===== src/rtl/pa_core_exu_mul_seq_if.sv =====
// Request/result bundle for the sequential RV32M multiplier.
// The master drives the request side; the slave (the multiplier) returns status and result.
interface pa_core_exu_mul_seq_if #(
  parameter int DATA_W = 32
);
  logic              start_i;
  logic [1:0]        op_i;
  logic [DATA_W-1:0] data1_i;
  logic [DATA_W-1:0] data2_i;
  logic              kill_i;
  logic              ready_o;
  logic              busy_o;
  logic              valid_o;
  logic [DATA_W-1:0] data_o;

  modport master (
    output start_i, op_i, data1_i, data2_i, kill_i,
    input  ready_o, busy_o, valid_o, data_o
  );

  modport slave (
    input  start_i, op_i, data1_i, data2_i, kill_i,
    output ready_o, busy_o, valid_o, data_o
  );
endinterface


===== src/rtl/pa_core_exu_mul_seq.sv =====
// Sequential RV32M multiplier (MUL/MULH/MULHSU/MULHU): one STEP_W digit of rs2 per cycle, result DATA_W/STEP_W+1 cycles after accept.
// Accepts only when ready_o (IDLE/DONE); start during CALC is dropped, kill returns to IDLE without a strobe.
module pa_core_exu_mul_seq #(
  parameter int DATA_W = 32,
  parameter int STEP_W = 8
) (
  input  logic                 clk_i,
  input  logic                 rst_n_i,
  pa_core_exu_mul_seq_if.slave mul_if
);
  localparam int N     = DATA_W / STEP_W;
  localparam int ACC_W = 2 * DATA_W;
  localparam int CNT_W = (N > 1) ? $clog2(N) : 1;

  localparam logic [1:0] OP_MUL    = 2'b00;
  localparam logic [1:0] OP_MULH   = 2'b01;
  localparam logic [1:0] OP_MULHSU = 2'b10;

  typedef enum logic [1:0] {IDLE, CALC, DONE} state_e;

  state_e            state_q;
  logic [1:0]        op_q;
  logic              neg_q;
  logic [ACC_W-1:0]  mcand_q;
  logic [ACC_W-1:0]  acc_q;
  logic [DATA_W-1:0] mplier_q;
  logic [DATA_W-1:0] data_q;
  logic [CNT_W-1:0]  cnt_q;

  logic              sign1;
  logic              sign2;
  logic [DATA_W-1:0] mag1;
  logic [DATA_W-1:0] mag2;
  logic [ACC_W-1:0]  acc_d;
  logic [ACC_W-1:0]  product_d;
  logic [DATA_W-1:0] result_d;
  logic              accept;

  always_comb begin
    sign1     = 1'b0;
    sign2     = 1'b0;
    mag1      = mul_if.data1_i;
    mag2      = mul_if.data2_i;
    acc_d     = acc_q;
    product_d = '0;
    result_d  = '0;
    accept    = 1'b0;

    sign1 = mul_if.data1_i[DATA_W-1] && (mul_if.op_i == OP_MULH || mul_if.op_i == OP_MULHSU);
    sign2 = mul_if.data2_i[DATA_W-1] && (mul_if.op_i == OP_MULH);
    // Most negative input negates to itself, which reads correctly as 2^(DATA_W-1) unsigned.
    if (sign1) mag1 = ~mul_if.data1_i + DATA_W'(1);
    if (sign2) mag2 = ~mul_if.data2_i + DATA_W'(1);

    // mcand_q already carries the count*STEP_W shift, so only the low digit of mplier_q is used.
    acc_d     = acc_q + mcand_q * {{(ACC_W-STEP_W){1'b0}}, mplier_q[STEP_W-1:0]};
    product_d = neg_q ? (~acc_d + ACC_W'(1)) : acc_d;
    result_d  = (op_q == OP_MUL) ? product_d[DATA_W-1:0] : product_d[ACC_W-1:DATA_W];

    accept = mul_if.start_i && !mul_if.kill_i && (state_q == IDLE || state_q == DONE);
  end

  always_ff @(posedge clk_i) begin
    if (!rst_n_i) begin
      state_q  <= IDLE;
      op_q     <= '0;
      neg_q    <= 1'b0;
      mcand_q  <= '0;
      acc_q    <= '0;
      mplier_q <= '0;
      data_q   <= '0;
      cnt_q    <= '0;
    end else begin
      case (state_q)
        IDLE, DONE: begin
          if (accept) begin
            state_q  <= CALC;
            op_q     <= mul_if.op_i;
            neg_q    <= sign1 ^ sign2;
            mcand_q  <= {{DATA_W{1'b0}}, mag1};
            mplier_q <= mag2;
            acc_q    <= '0;
            cnt_q    <= '0;
          end else begin
            state_q <= IDLE;
          end
        end
        CALC: begin
          if (mul_if.kill_i) begin
            state_q <= IDLE;
          end else begin
            acc_q    <= acc_d;
            mcand_q  <= mcand_q << STEP_W;
            mplier_q <= mplier_q >> STEP_W;
            if (cnt_q == CNT_W'(N - 1)) begin
              state_q <= DONE;
              data_q  <= result_d;
            end else begin
              cnt_q <= cnt_q + CNT_W'(1);
            end
          end
        end
        default: state_q <= IDLE;
      endcase
    end
  end

  assign mul_if.ready_o = (state_q != CALC);
  assign mul_if.busy_o  = (state_q == CALC);
  assign mul_if.valid_o = (state_q == DONE);
  assign mul_if.data_o  = data_q;
endmodule

===== src/flat_wrapper.sv =====
// flat-port wrapper written by rule: the top's interface ports become plain ports
module pa_core_exu_mul_seq_flat 
#(
  parameter int DATA_W = 32,
  parameter int STEP_W = 8
)
  (clk_i, rst_n_i, mul_if_start_i, mul_if_op_i, mul_if_data1_i, mul_if_data2_i, mul_if_kill_i, mul_if_ready_o, mul_if_busy_o, mul_if_valid_o, mul_if_data_o);
  pa_core_exu_mul_seq_if #(.DATA_W(DATA_W)) mul_if_i ();
  input  logic clk_i;
  input  logic rst_n_i;
  input wire logic [$bits(mul_if_i.start_i)-1:0] mul_if_start_i;
  input wire logic [$bits(mul_if_i.op_i)-1:0] mul_if_op_i;
  input wire logic [$bits(mul_if_i.data1_i)-1:0] mul_if_data1_i;
  input wire logic [$bits(mul_if_i.data2_i)-1:0] mul_if_data2_i;
  input wire logic [$bits(mul_if_i.kill_i)-1:0] mul_if_kill_i;
  output wire logic [$bits(mul_if_i.ready_o)-1:0] mul_if_ready_o;
  output wire logic [$bits(mul_if_i.busy_o)-1:0] mul_if_busy_o;
  output wire logic [$bits(mul_if_i.valid_o)-1:0] mul_if_valid_o;
  output wire logic [$bits(mul_if_i.data_o)-1:0] mul_if_data_o;
  assign mul_if_i.start_i = mul_if_start_i;
  assign mul_if_i.op_i = mul_if_op_i;
  assign mul_if_i.data1_i = mul_if_data1_i;
  assign mul_if_i.data2_i = mul_if_data2_i;
  assign mul_if_i.kill_i = mul_if_kill_i;
  assign mul_if_ready_o = mul_if_i.ready_o;
  assign mul_if_busy_o = mul_if_i.busy_o;
  assign mul_if_valid_o = mul_if_i.valid_o;
  assign mul_if_data_o = mul_if_i.data_o;
  pa_core_exu_mul_seq #(.DATA_W(DATA_W), .STEP_W(STEP_W)) u_core (.clk_i(clk_i), .rst_n_i(rst_n_i), .mul_if(mul_if_i));
endmodule

===== config.mk =====
export PLATFORM = ihp-sg13g2
export DESIGN_NAME = pa_core_exu_mul_seq_flat
export DESIGN_NICKNAME = d
export VERILOG_FILES = /design/src/rtl/pa_core_exu_mul_seq_if.sv /design/src/rtl/pa_core_exu_mul_seq.sv /design/src/flat_wrapper.sv
export SDC_FILE = /design/constraint.sdc
export NUM_CORES = 2
export LEC_CHECK = 0
export ABC_CLOCK_PERIOD_IN_PS = 5100
export BUFFER_PORTS_ARGS = -buffer_cell sg13g2_buf_2
export CORE_MARGIN = 18
export CORE_UTILIZATION = 60
export DETAILED_ROUTE_END_ITERATION = 16
export PLACE_DENSITY = 0.77
export SYNTH_ARGS = -nofsm -noshare
export SYNTH_HDL_FRONTEND = slang
export SYNTH_SLANG_ARGS = --single-unit
export TNS_END_PERCENT = 100

===== constraint.sdc =====
create_clock -name clk_i -period 5.1 [get_ports clk_i]
set_input_delay 1.02 -clock clk_i [delete_from_list [all_inputs] [get_ports clk_i]]
set_output_delay 1.02 -clock clk_i [all_outputs]
set_load 0.05 [all_outputs]

After elaboration in Yosys (flattened, before gate mapping)
Cells that the tools add are included.
{"block": "word_totals", "in_bits": 70, "ff_bits": 199, "elab_cells": 65}
{"block": "classes", "n_bitwise": 5, "n_reduce_logical": 15, "mux": 21, "n_addsub": 5, "n_mul": 1, "n_eq_ne": 10}
{"operator": "64-bit two-way mux", "count": 5}
{"operator": "64-bit case mux with 2 select lines", "count": 2}
{"operator": "32-bit two-way mux", "count": 5}
{"operator": "32-bit by 1-bit adder with 32-bit output, second input constant", "count": 2}
{"operator": "64-bit by 1-bit adder with 64-bit output, second input constant", "count": 1}
{"operator": "64-bit adder", "count": 1}
{"operator": "64-bit by 8-bit multiplier with 64-bit output", "count": 1}
{"operator": "32-bit inverter", "count": 2}
{"operator": "64-bit inverter", "count": 1}
{"operator": "32-bit case mux with 2 select lines", "count": 1}
{"operator": "2-bit two-way mux", "count": 5}
{"operator": "2-bit case mux with 2 select lines", "count": 2}
{"operator": "2-bit == test, second input constant", "count": 3}
{"operator": "3-bit AND reduction", "count": 2}
{"operator": "2-bit by 1-bit == test with 1-bit output, second input constant", "count": 2}
{"operator": "1-bit logical AND", "count": 4}
{"operator": "2-bit logical NOT", "count": 2}
{"operator": "2-bit by 1-bit != test with 1-bit output, second input constant", "count": 2}
{"operator": "2-bit != test, second input constant", "count": 2}
{"operator": "4-bit AND reduction", "count": 1}
{"operator": "3-bit by 2-bit != test with 1-bit output, second input constant", "count": 1}
{"operator": "2-bit by 1-bit adder with 2-bit output, second input constant", "count": 1}
{"operator": "1-bit logical OR", "count": 2}
{"operator": "2-bit AND reduction", "count": 1}
{"operator": "other kinds (6)", "count": 6}

Longest topological paths before layout
{"block": "logic_depth", "depth_word": 6, "ltp_mapped": 37, "mapped_depth_nobuf": 24}

Least setup slack after synthesis
OpenSTA, ideal clock, no wires.
{"block": "synth_path", "path_type": "register -> register", "from": "register u_core.mcand_q[0]", "to": "register u_core.data_q[26] (netlist: u_core.mul_if.data_o[26])", "n_path_buf": 8, "setup_time_ps": 122, "path_stages_with_launch": 33, "setup_slack_ps": 982, "required_time_ps": 4978, "t_arrival_ps": 3996, "cell_sequence": "dfrbpq_1 -> buf_4 -> a22oi_1 -> o21ai_1 -> xnor2_1 -> xnor2_1 -> xnor2_1 -> mux2_1 -> a221oi_1 -> buf_2 -> nor3_2 -> or4_1 -> buf_4 -> nand4_1 -> a21oi_2 -> a22oi_1 -> buf_4 -> a221oi_1 -> buf_4 -> a21o_1 -> a221oi_1 -> xor2_1 -> buf_4 -> and3_1 -> buf_2 -> nand4_1 -> buf_2 -> nor4_2 -> nand2_2 -> nor3_1 -> mux2_1 -> o21ai_1 -> nor2b_1"}
{"block": "synth_between", "elab_chain_cells": 6}
{"item": "start: declaration", "line": "pa_core_exu_mul_seq.sv:24", "source": "logic [ACC_W-1:0] mcand_q;"}
{"item": "start signal: assignment", "line": "pa_core_exu_mul_seq.sv:80", "source": "mcand_q <= {{DATA_W{1'b0}}, mag1};"}
{"item": "start signal: assignment", "line": "pa_core_exu_mul_seq.sv:93", "source": "mcand_q <= mcand_q << STEP_W;"}
{"item": "64-bit by 8-bit multiplier with 64-bit output *", "line": "pa_core_exu_mul_seq.sv:56", "source": "acc_d = acc_q + mcand_q * {{(ACC_W-STEP_W){1'b0}}, mplier_q[STEP_W-1:0]};"}
{"item": "64-bit adder *", "line": "pa_core_exu_mul_seq.sv:56"}
{"item": "64-bit inverter", "line": "pa_core_exu_mul_seq.sv:57", "source": "product_d = neg_q ? (~acc_d + ACC_W'(1)) : acc_d;"}
{"item": "64-bit by 1-bit adder with 64-bit output", "line": "pa_core_exu_mul_seq.sv:57"}
{"item": "64-bit two-way mux *", "line": "pa_core_exu_mul_seq.sv:57"}
{"item": "32-bit two-way mux *", "line": "pa_core_exu_mul_seq.sv:58", "source": "result_d = (op_q == OP_MUL) ? product_d[DATA_W-1:0] : product_d[ACC_W-1:DATA_W];"}
{"item": "end signal: assignment", "line": "pa_core_exu_mul_seq.sv:97", "source": "data_q <= result_d;"}
{"item": "end: declaration", "line": "pa_core_exu_mul_seq.sv:27", "source": "logic [DATA_W-1:0] data_q;"}
Mark *: on every way between the ends. The rest lies on a longest branch, timed or not.
A chain may end at the register's enable or synchronous reset.

Worst setup path after layout
{"block": "layout_path", "from": "register u_core.mplier_q[0]", "to": "register u_core.data_q[28] (netlist: u_core.mul_if.data_o[28])"}
{"block": "layout_between", "elab_chain_cells": 6}
{"item": "start: declaration", "line": "pa_core_exu_mul_seq.sv:26", "source": "logic [DATA_W-1:0] mplier_q;"}
{"item": "start signal: assignment", "line": "pa_core_exu_mul_seq.sv:81", "source": "mplier_q <= mag2;"}
{"item": "start signal: assignment", "line": "pa_core_exu_mul_seq.sv:94", "source": "mplier_q <= mplier_q >> STEP_W;"}
{"item": "64-bit by 8-bit multiplier with 64-bit output *", "line": "pa_core_exu_mul_seq.sv:56"}
{"item": "64-bit adder *", "line": "pa_core_exu_mul_seq.sv:56"}
{"item": "64-bit inverter", "line": "pa_core_exu_mul_seq.sv:57"}
{"item": "64-bit by 1-bit adder with 64-bit output", "line": "pa_core_exu_mul_seq.sv:57"}
{"item": "64-bit two-way mux *", "line": "pa_core_exu_mul_seq.sv:57"}
{"item": "32-bit two-way mux *", "line": "pa_core_exu_mul_seq.sv:58"}
Marked as above.

==> run summary <==
Post-Layout Cell Count: 6088
vias: 39663
critical path's top delay family: simple AND/OR/NAND/NOR gates
post-synth top area share: 15.93%
remaining global-route overflow: 0
core area: 0.1108 sq mm
Clock Tree Buf Depth: 3
Hold Crit Endpoint: u_core.mplier_q[30]
Final ANT Viol Nets: 0
hold-critical path depth: 2
peak supply drop: 4.198 mV
vias in the first global route: 36027
critical path fanouts, max: 7
top cells by area, synth: xnor2_1 16%, dfrbpq_1 15%, nand2_1 9.8%
PortBufs: 104
status: finished, violations left
later-pin clock latency in the skew report: 0.30 ns
Setup WS post-layout: 0.1735 ns
end-of-flow core utilization: 62.56%
DRC viols: 0
Die Ht: 369.7 microns
fraction of final layout cells with drive strength greater than 1: 5.635%
clk slew on worst S/H paths: 0.03 ns
Critical R2R Capture: u_core.mul_if.data_o[28]
Slowest cell on crit path: dfrbpq_1
failing checks: fanout limit
Die ar.: 0.1367 sq mm
Critical Path Max Stage Delay: 0.28 ns
initial core utilization: 60.29%
CTS buffer count: 49
fin nets: 6152
max-fanout violation count: 1
CTS tree: built
Rows: 88
critical path required time: 5.27 ns
sequential area share after synthesis: 14.59%
CP endpoint kind: flip-flop
R2R depth: 28
I/O pin count: 105
MaxCap Viol Count: 0
hpwl dp: 125100 microns
synth-to-layout area growth: 3.764%
Final Hold Fails: 0
worst hold-check path type: reg2reg
first-pass GRT wire length: 232100 microns
total power draw: 0.005303 W
CTS H-tree depth: 5
Syn Area/Cell: 11.77 sq um
minimum clock period: 4.926 ns
r2r setup slk: 0.17 ns
f_max: 0.2030 GHz
Pins Over Slew Limit: 0
crit path buf inv count: 4
kind of critical path: reg2reg
Tapcells: 0
dpl ws: -0.06129 ns
Pwr Density: 76.50 mW/mm^2
Post-Route WL: 153000 microns
Max transition margin: 78.86%
Least-Margin Pin Slew: 0.5301 ns
setup violators final: 0
startpoint types: flip-flop
Synth Warn #: 1
Total GRT Usage: 13.80%
Post-synth top flop: dfrbpq_1
placed inst area: 0.06539 sq mm
Post-Synthesis Cells: 5674
gpl congestion: 0.5743
worst hold start: u_core.mplier_q[30]
Root Buffer: buf_16
Die Width: 369.7 microns
Yosys cell types: 42
starting DRC count in detailed routing: 3044
vias per cell: 6.515
routed len/inst: 25.13 microns
reg2reg start: u_core.mplier_q[0]
WP data arrival: 5.09 ns
Leak: 2897 nW
CTS sink cnt: 199
DR pass1 iterations: 5
placed insts: 5840
synthesized area: 0.06681 sq mm
largest net degree at the start of global routing: 17
#FFs+latches synth: 199
clock skew: 0.009958 ns
period utilization: 96.60%
cell accounting for the most synthesized area: xnor2_1
finished layout cell area: 0.06932 sq mm
initial antenna violation count: 0
==> state kept, by name, summed over array words and instances, names as in the netlist <==
name and flops:
u_core.acc_q 64, u_core.cnt_q 2, u_core.op_q 2, u_core.neg_q 1, u_core.state_q 2, u_core.mul_if.data_o 32
u_core.mcand_q 64, u_core.mplier_q 32
==> repair_timing <==
item	in CTS	in global routing
endpoints found under the hold margin	0	0
hold buffers	0	0
pin swaps	2	110
resized for setup	0	47
endpoints found under the setup margin	3	33
setup buffers	4	187
==> cells in the final DEF, fill, tap and decap left out, types with 39 or more instances in the layout <==
master,instances
a21o_1,111
a21oi_1,350
a221oi_1,134
a22oi_1,187
and2_1,152
and3_1,53
buf_1,601
buf_16,49
buf_2,194
dfrbpq_1,196
inv_1,115
nand2_1,904
nand2b_1,80
nand3_1,155
nand4_1,117
nor2_1,450
nor2b_1,39
nor3_1,99
nor4_1,53
o21ai_1,538
or2_1,118
tiehi,199
xnor2_1,733
xor2_1,250
==> synthesized netlist by cell type, types with 25 or more instances <==
cell type	n
and2_1	153
or2_1	118
buf_16	31
nand2_1	906
nand4_1	117
a21oi_1	357
buf_4	82
xnor2_1	733
nor3_1	100
a21o_1	112
and3_1	55
nor2b_1	41
inv_1	108
nor2_1	451
nand3b_1	25
buf_8	70
nand2b_1	80
or3_1	27
nor4_1	56
buf_2	101
a221oi_1	134
buf_1	375
xor2_1	250
dfrbpq_1	199
nand3_1	155
o21ai_1	538
mux2_1	27
a22oi_1	187
==> final cells by class <==
type	count	area, sq um
Fill cell	6224	41490
Inverter	110	602.4
Sequential cell	199	9754
Antenna cell	1	5.443
Multi-Input combinational cell	4705	48660
Clock buffer	49	2223
Timing Repair Buffer	818	6592
Clock inverter	7	38.10
Tie cell	199	1444
==> worst max path at each step <==
stage	start	endpoint	slack [ns]	cells after the start
final	u_core.mplier_q[0]	u_core.mul_if.data_o[28]	0.17	28
after global routing	u_core.mplier_q[7]	u_core.mul_if.data_o[28]	-0.09	31
after CTS	u_core.mplier_q[3]	u_core.mul_if.data_o[30]	0.03	31
after detailed placement	u_core.mplier_q[3]	u_core.mul_if.data_o[30]	-0.06	30
after global placement	u_core.mplier_q[6]	u_core.mul_if.data_o[30]	0.08	29
after floorplan	u_core.mcand_q[0]	u_core.mul_if.data_o[26]	0.98	32
==> power breakdown <==
part / switching [W] / total [W] / internal, W
Sequential: 0.0000349 / 0.00220 / 0.00217
Combinational: 0.000703 / 0.00109 / 0.000388
Clock: 0.000611 / 0.00201 / 0.00140
==> through the flow <==
step | hold WS (ns) | TNS [ns]
after detailed placement | 0.2769 | -0.09174
after global placement | 0.2727 | 0
after CTS | 0.2833 | 0
after floorplan | 0.2625 | 0
after global routing | 0.2933 | -0.7645
final | 0.2835 | 0
==> worst min-delay path: cells and delay by family (launching register included) <==
family / cells / cell delay, ns
compound gates: 1 / 0.04
flops: 1 / 0.17
simple gates: 1 / 0.04
==> cells by family (layout without fill, tap and decap cells) <==
| group | count (synthesis) | count (layout) | synth area share, % |
|---|---|---|---|
| multiplexers | 28 | 28 | 0.7904 |
| flip-flops | 199 | 199 | 14.59 |
| buffers and inverters | 769 | 984 | 12.71 |
| AND/OR/NAND/NOR | 2349 | 2349 | 29.94 |
| other | 1 | 200 | 0.01086 |
| AO/OA/AOI/OAI | 1345 | 1345 | 20.60 |
| XOR/XNOR | 983 | 983 | 21.36 |
==> layer usage <==
layer,vias up,track usage (%),wire (microns)
Metal4,52,1.055,12970
Metal1,19850,-,-
Metal3,1851,22.18,66600
Metal5,-,0.09686,565
Metal2,17910,33.04,72860
Note: power is estimated with default switching activity, not from simulation.
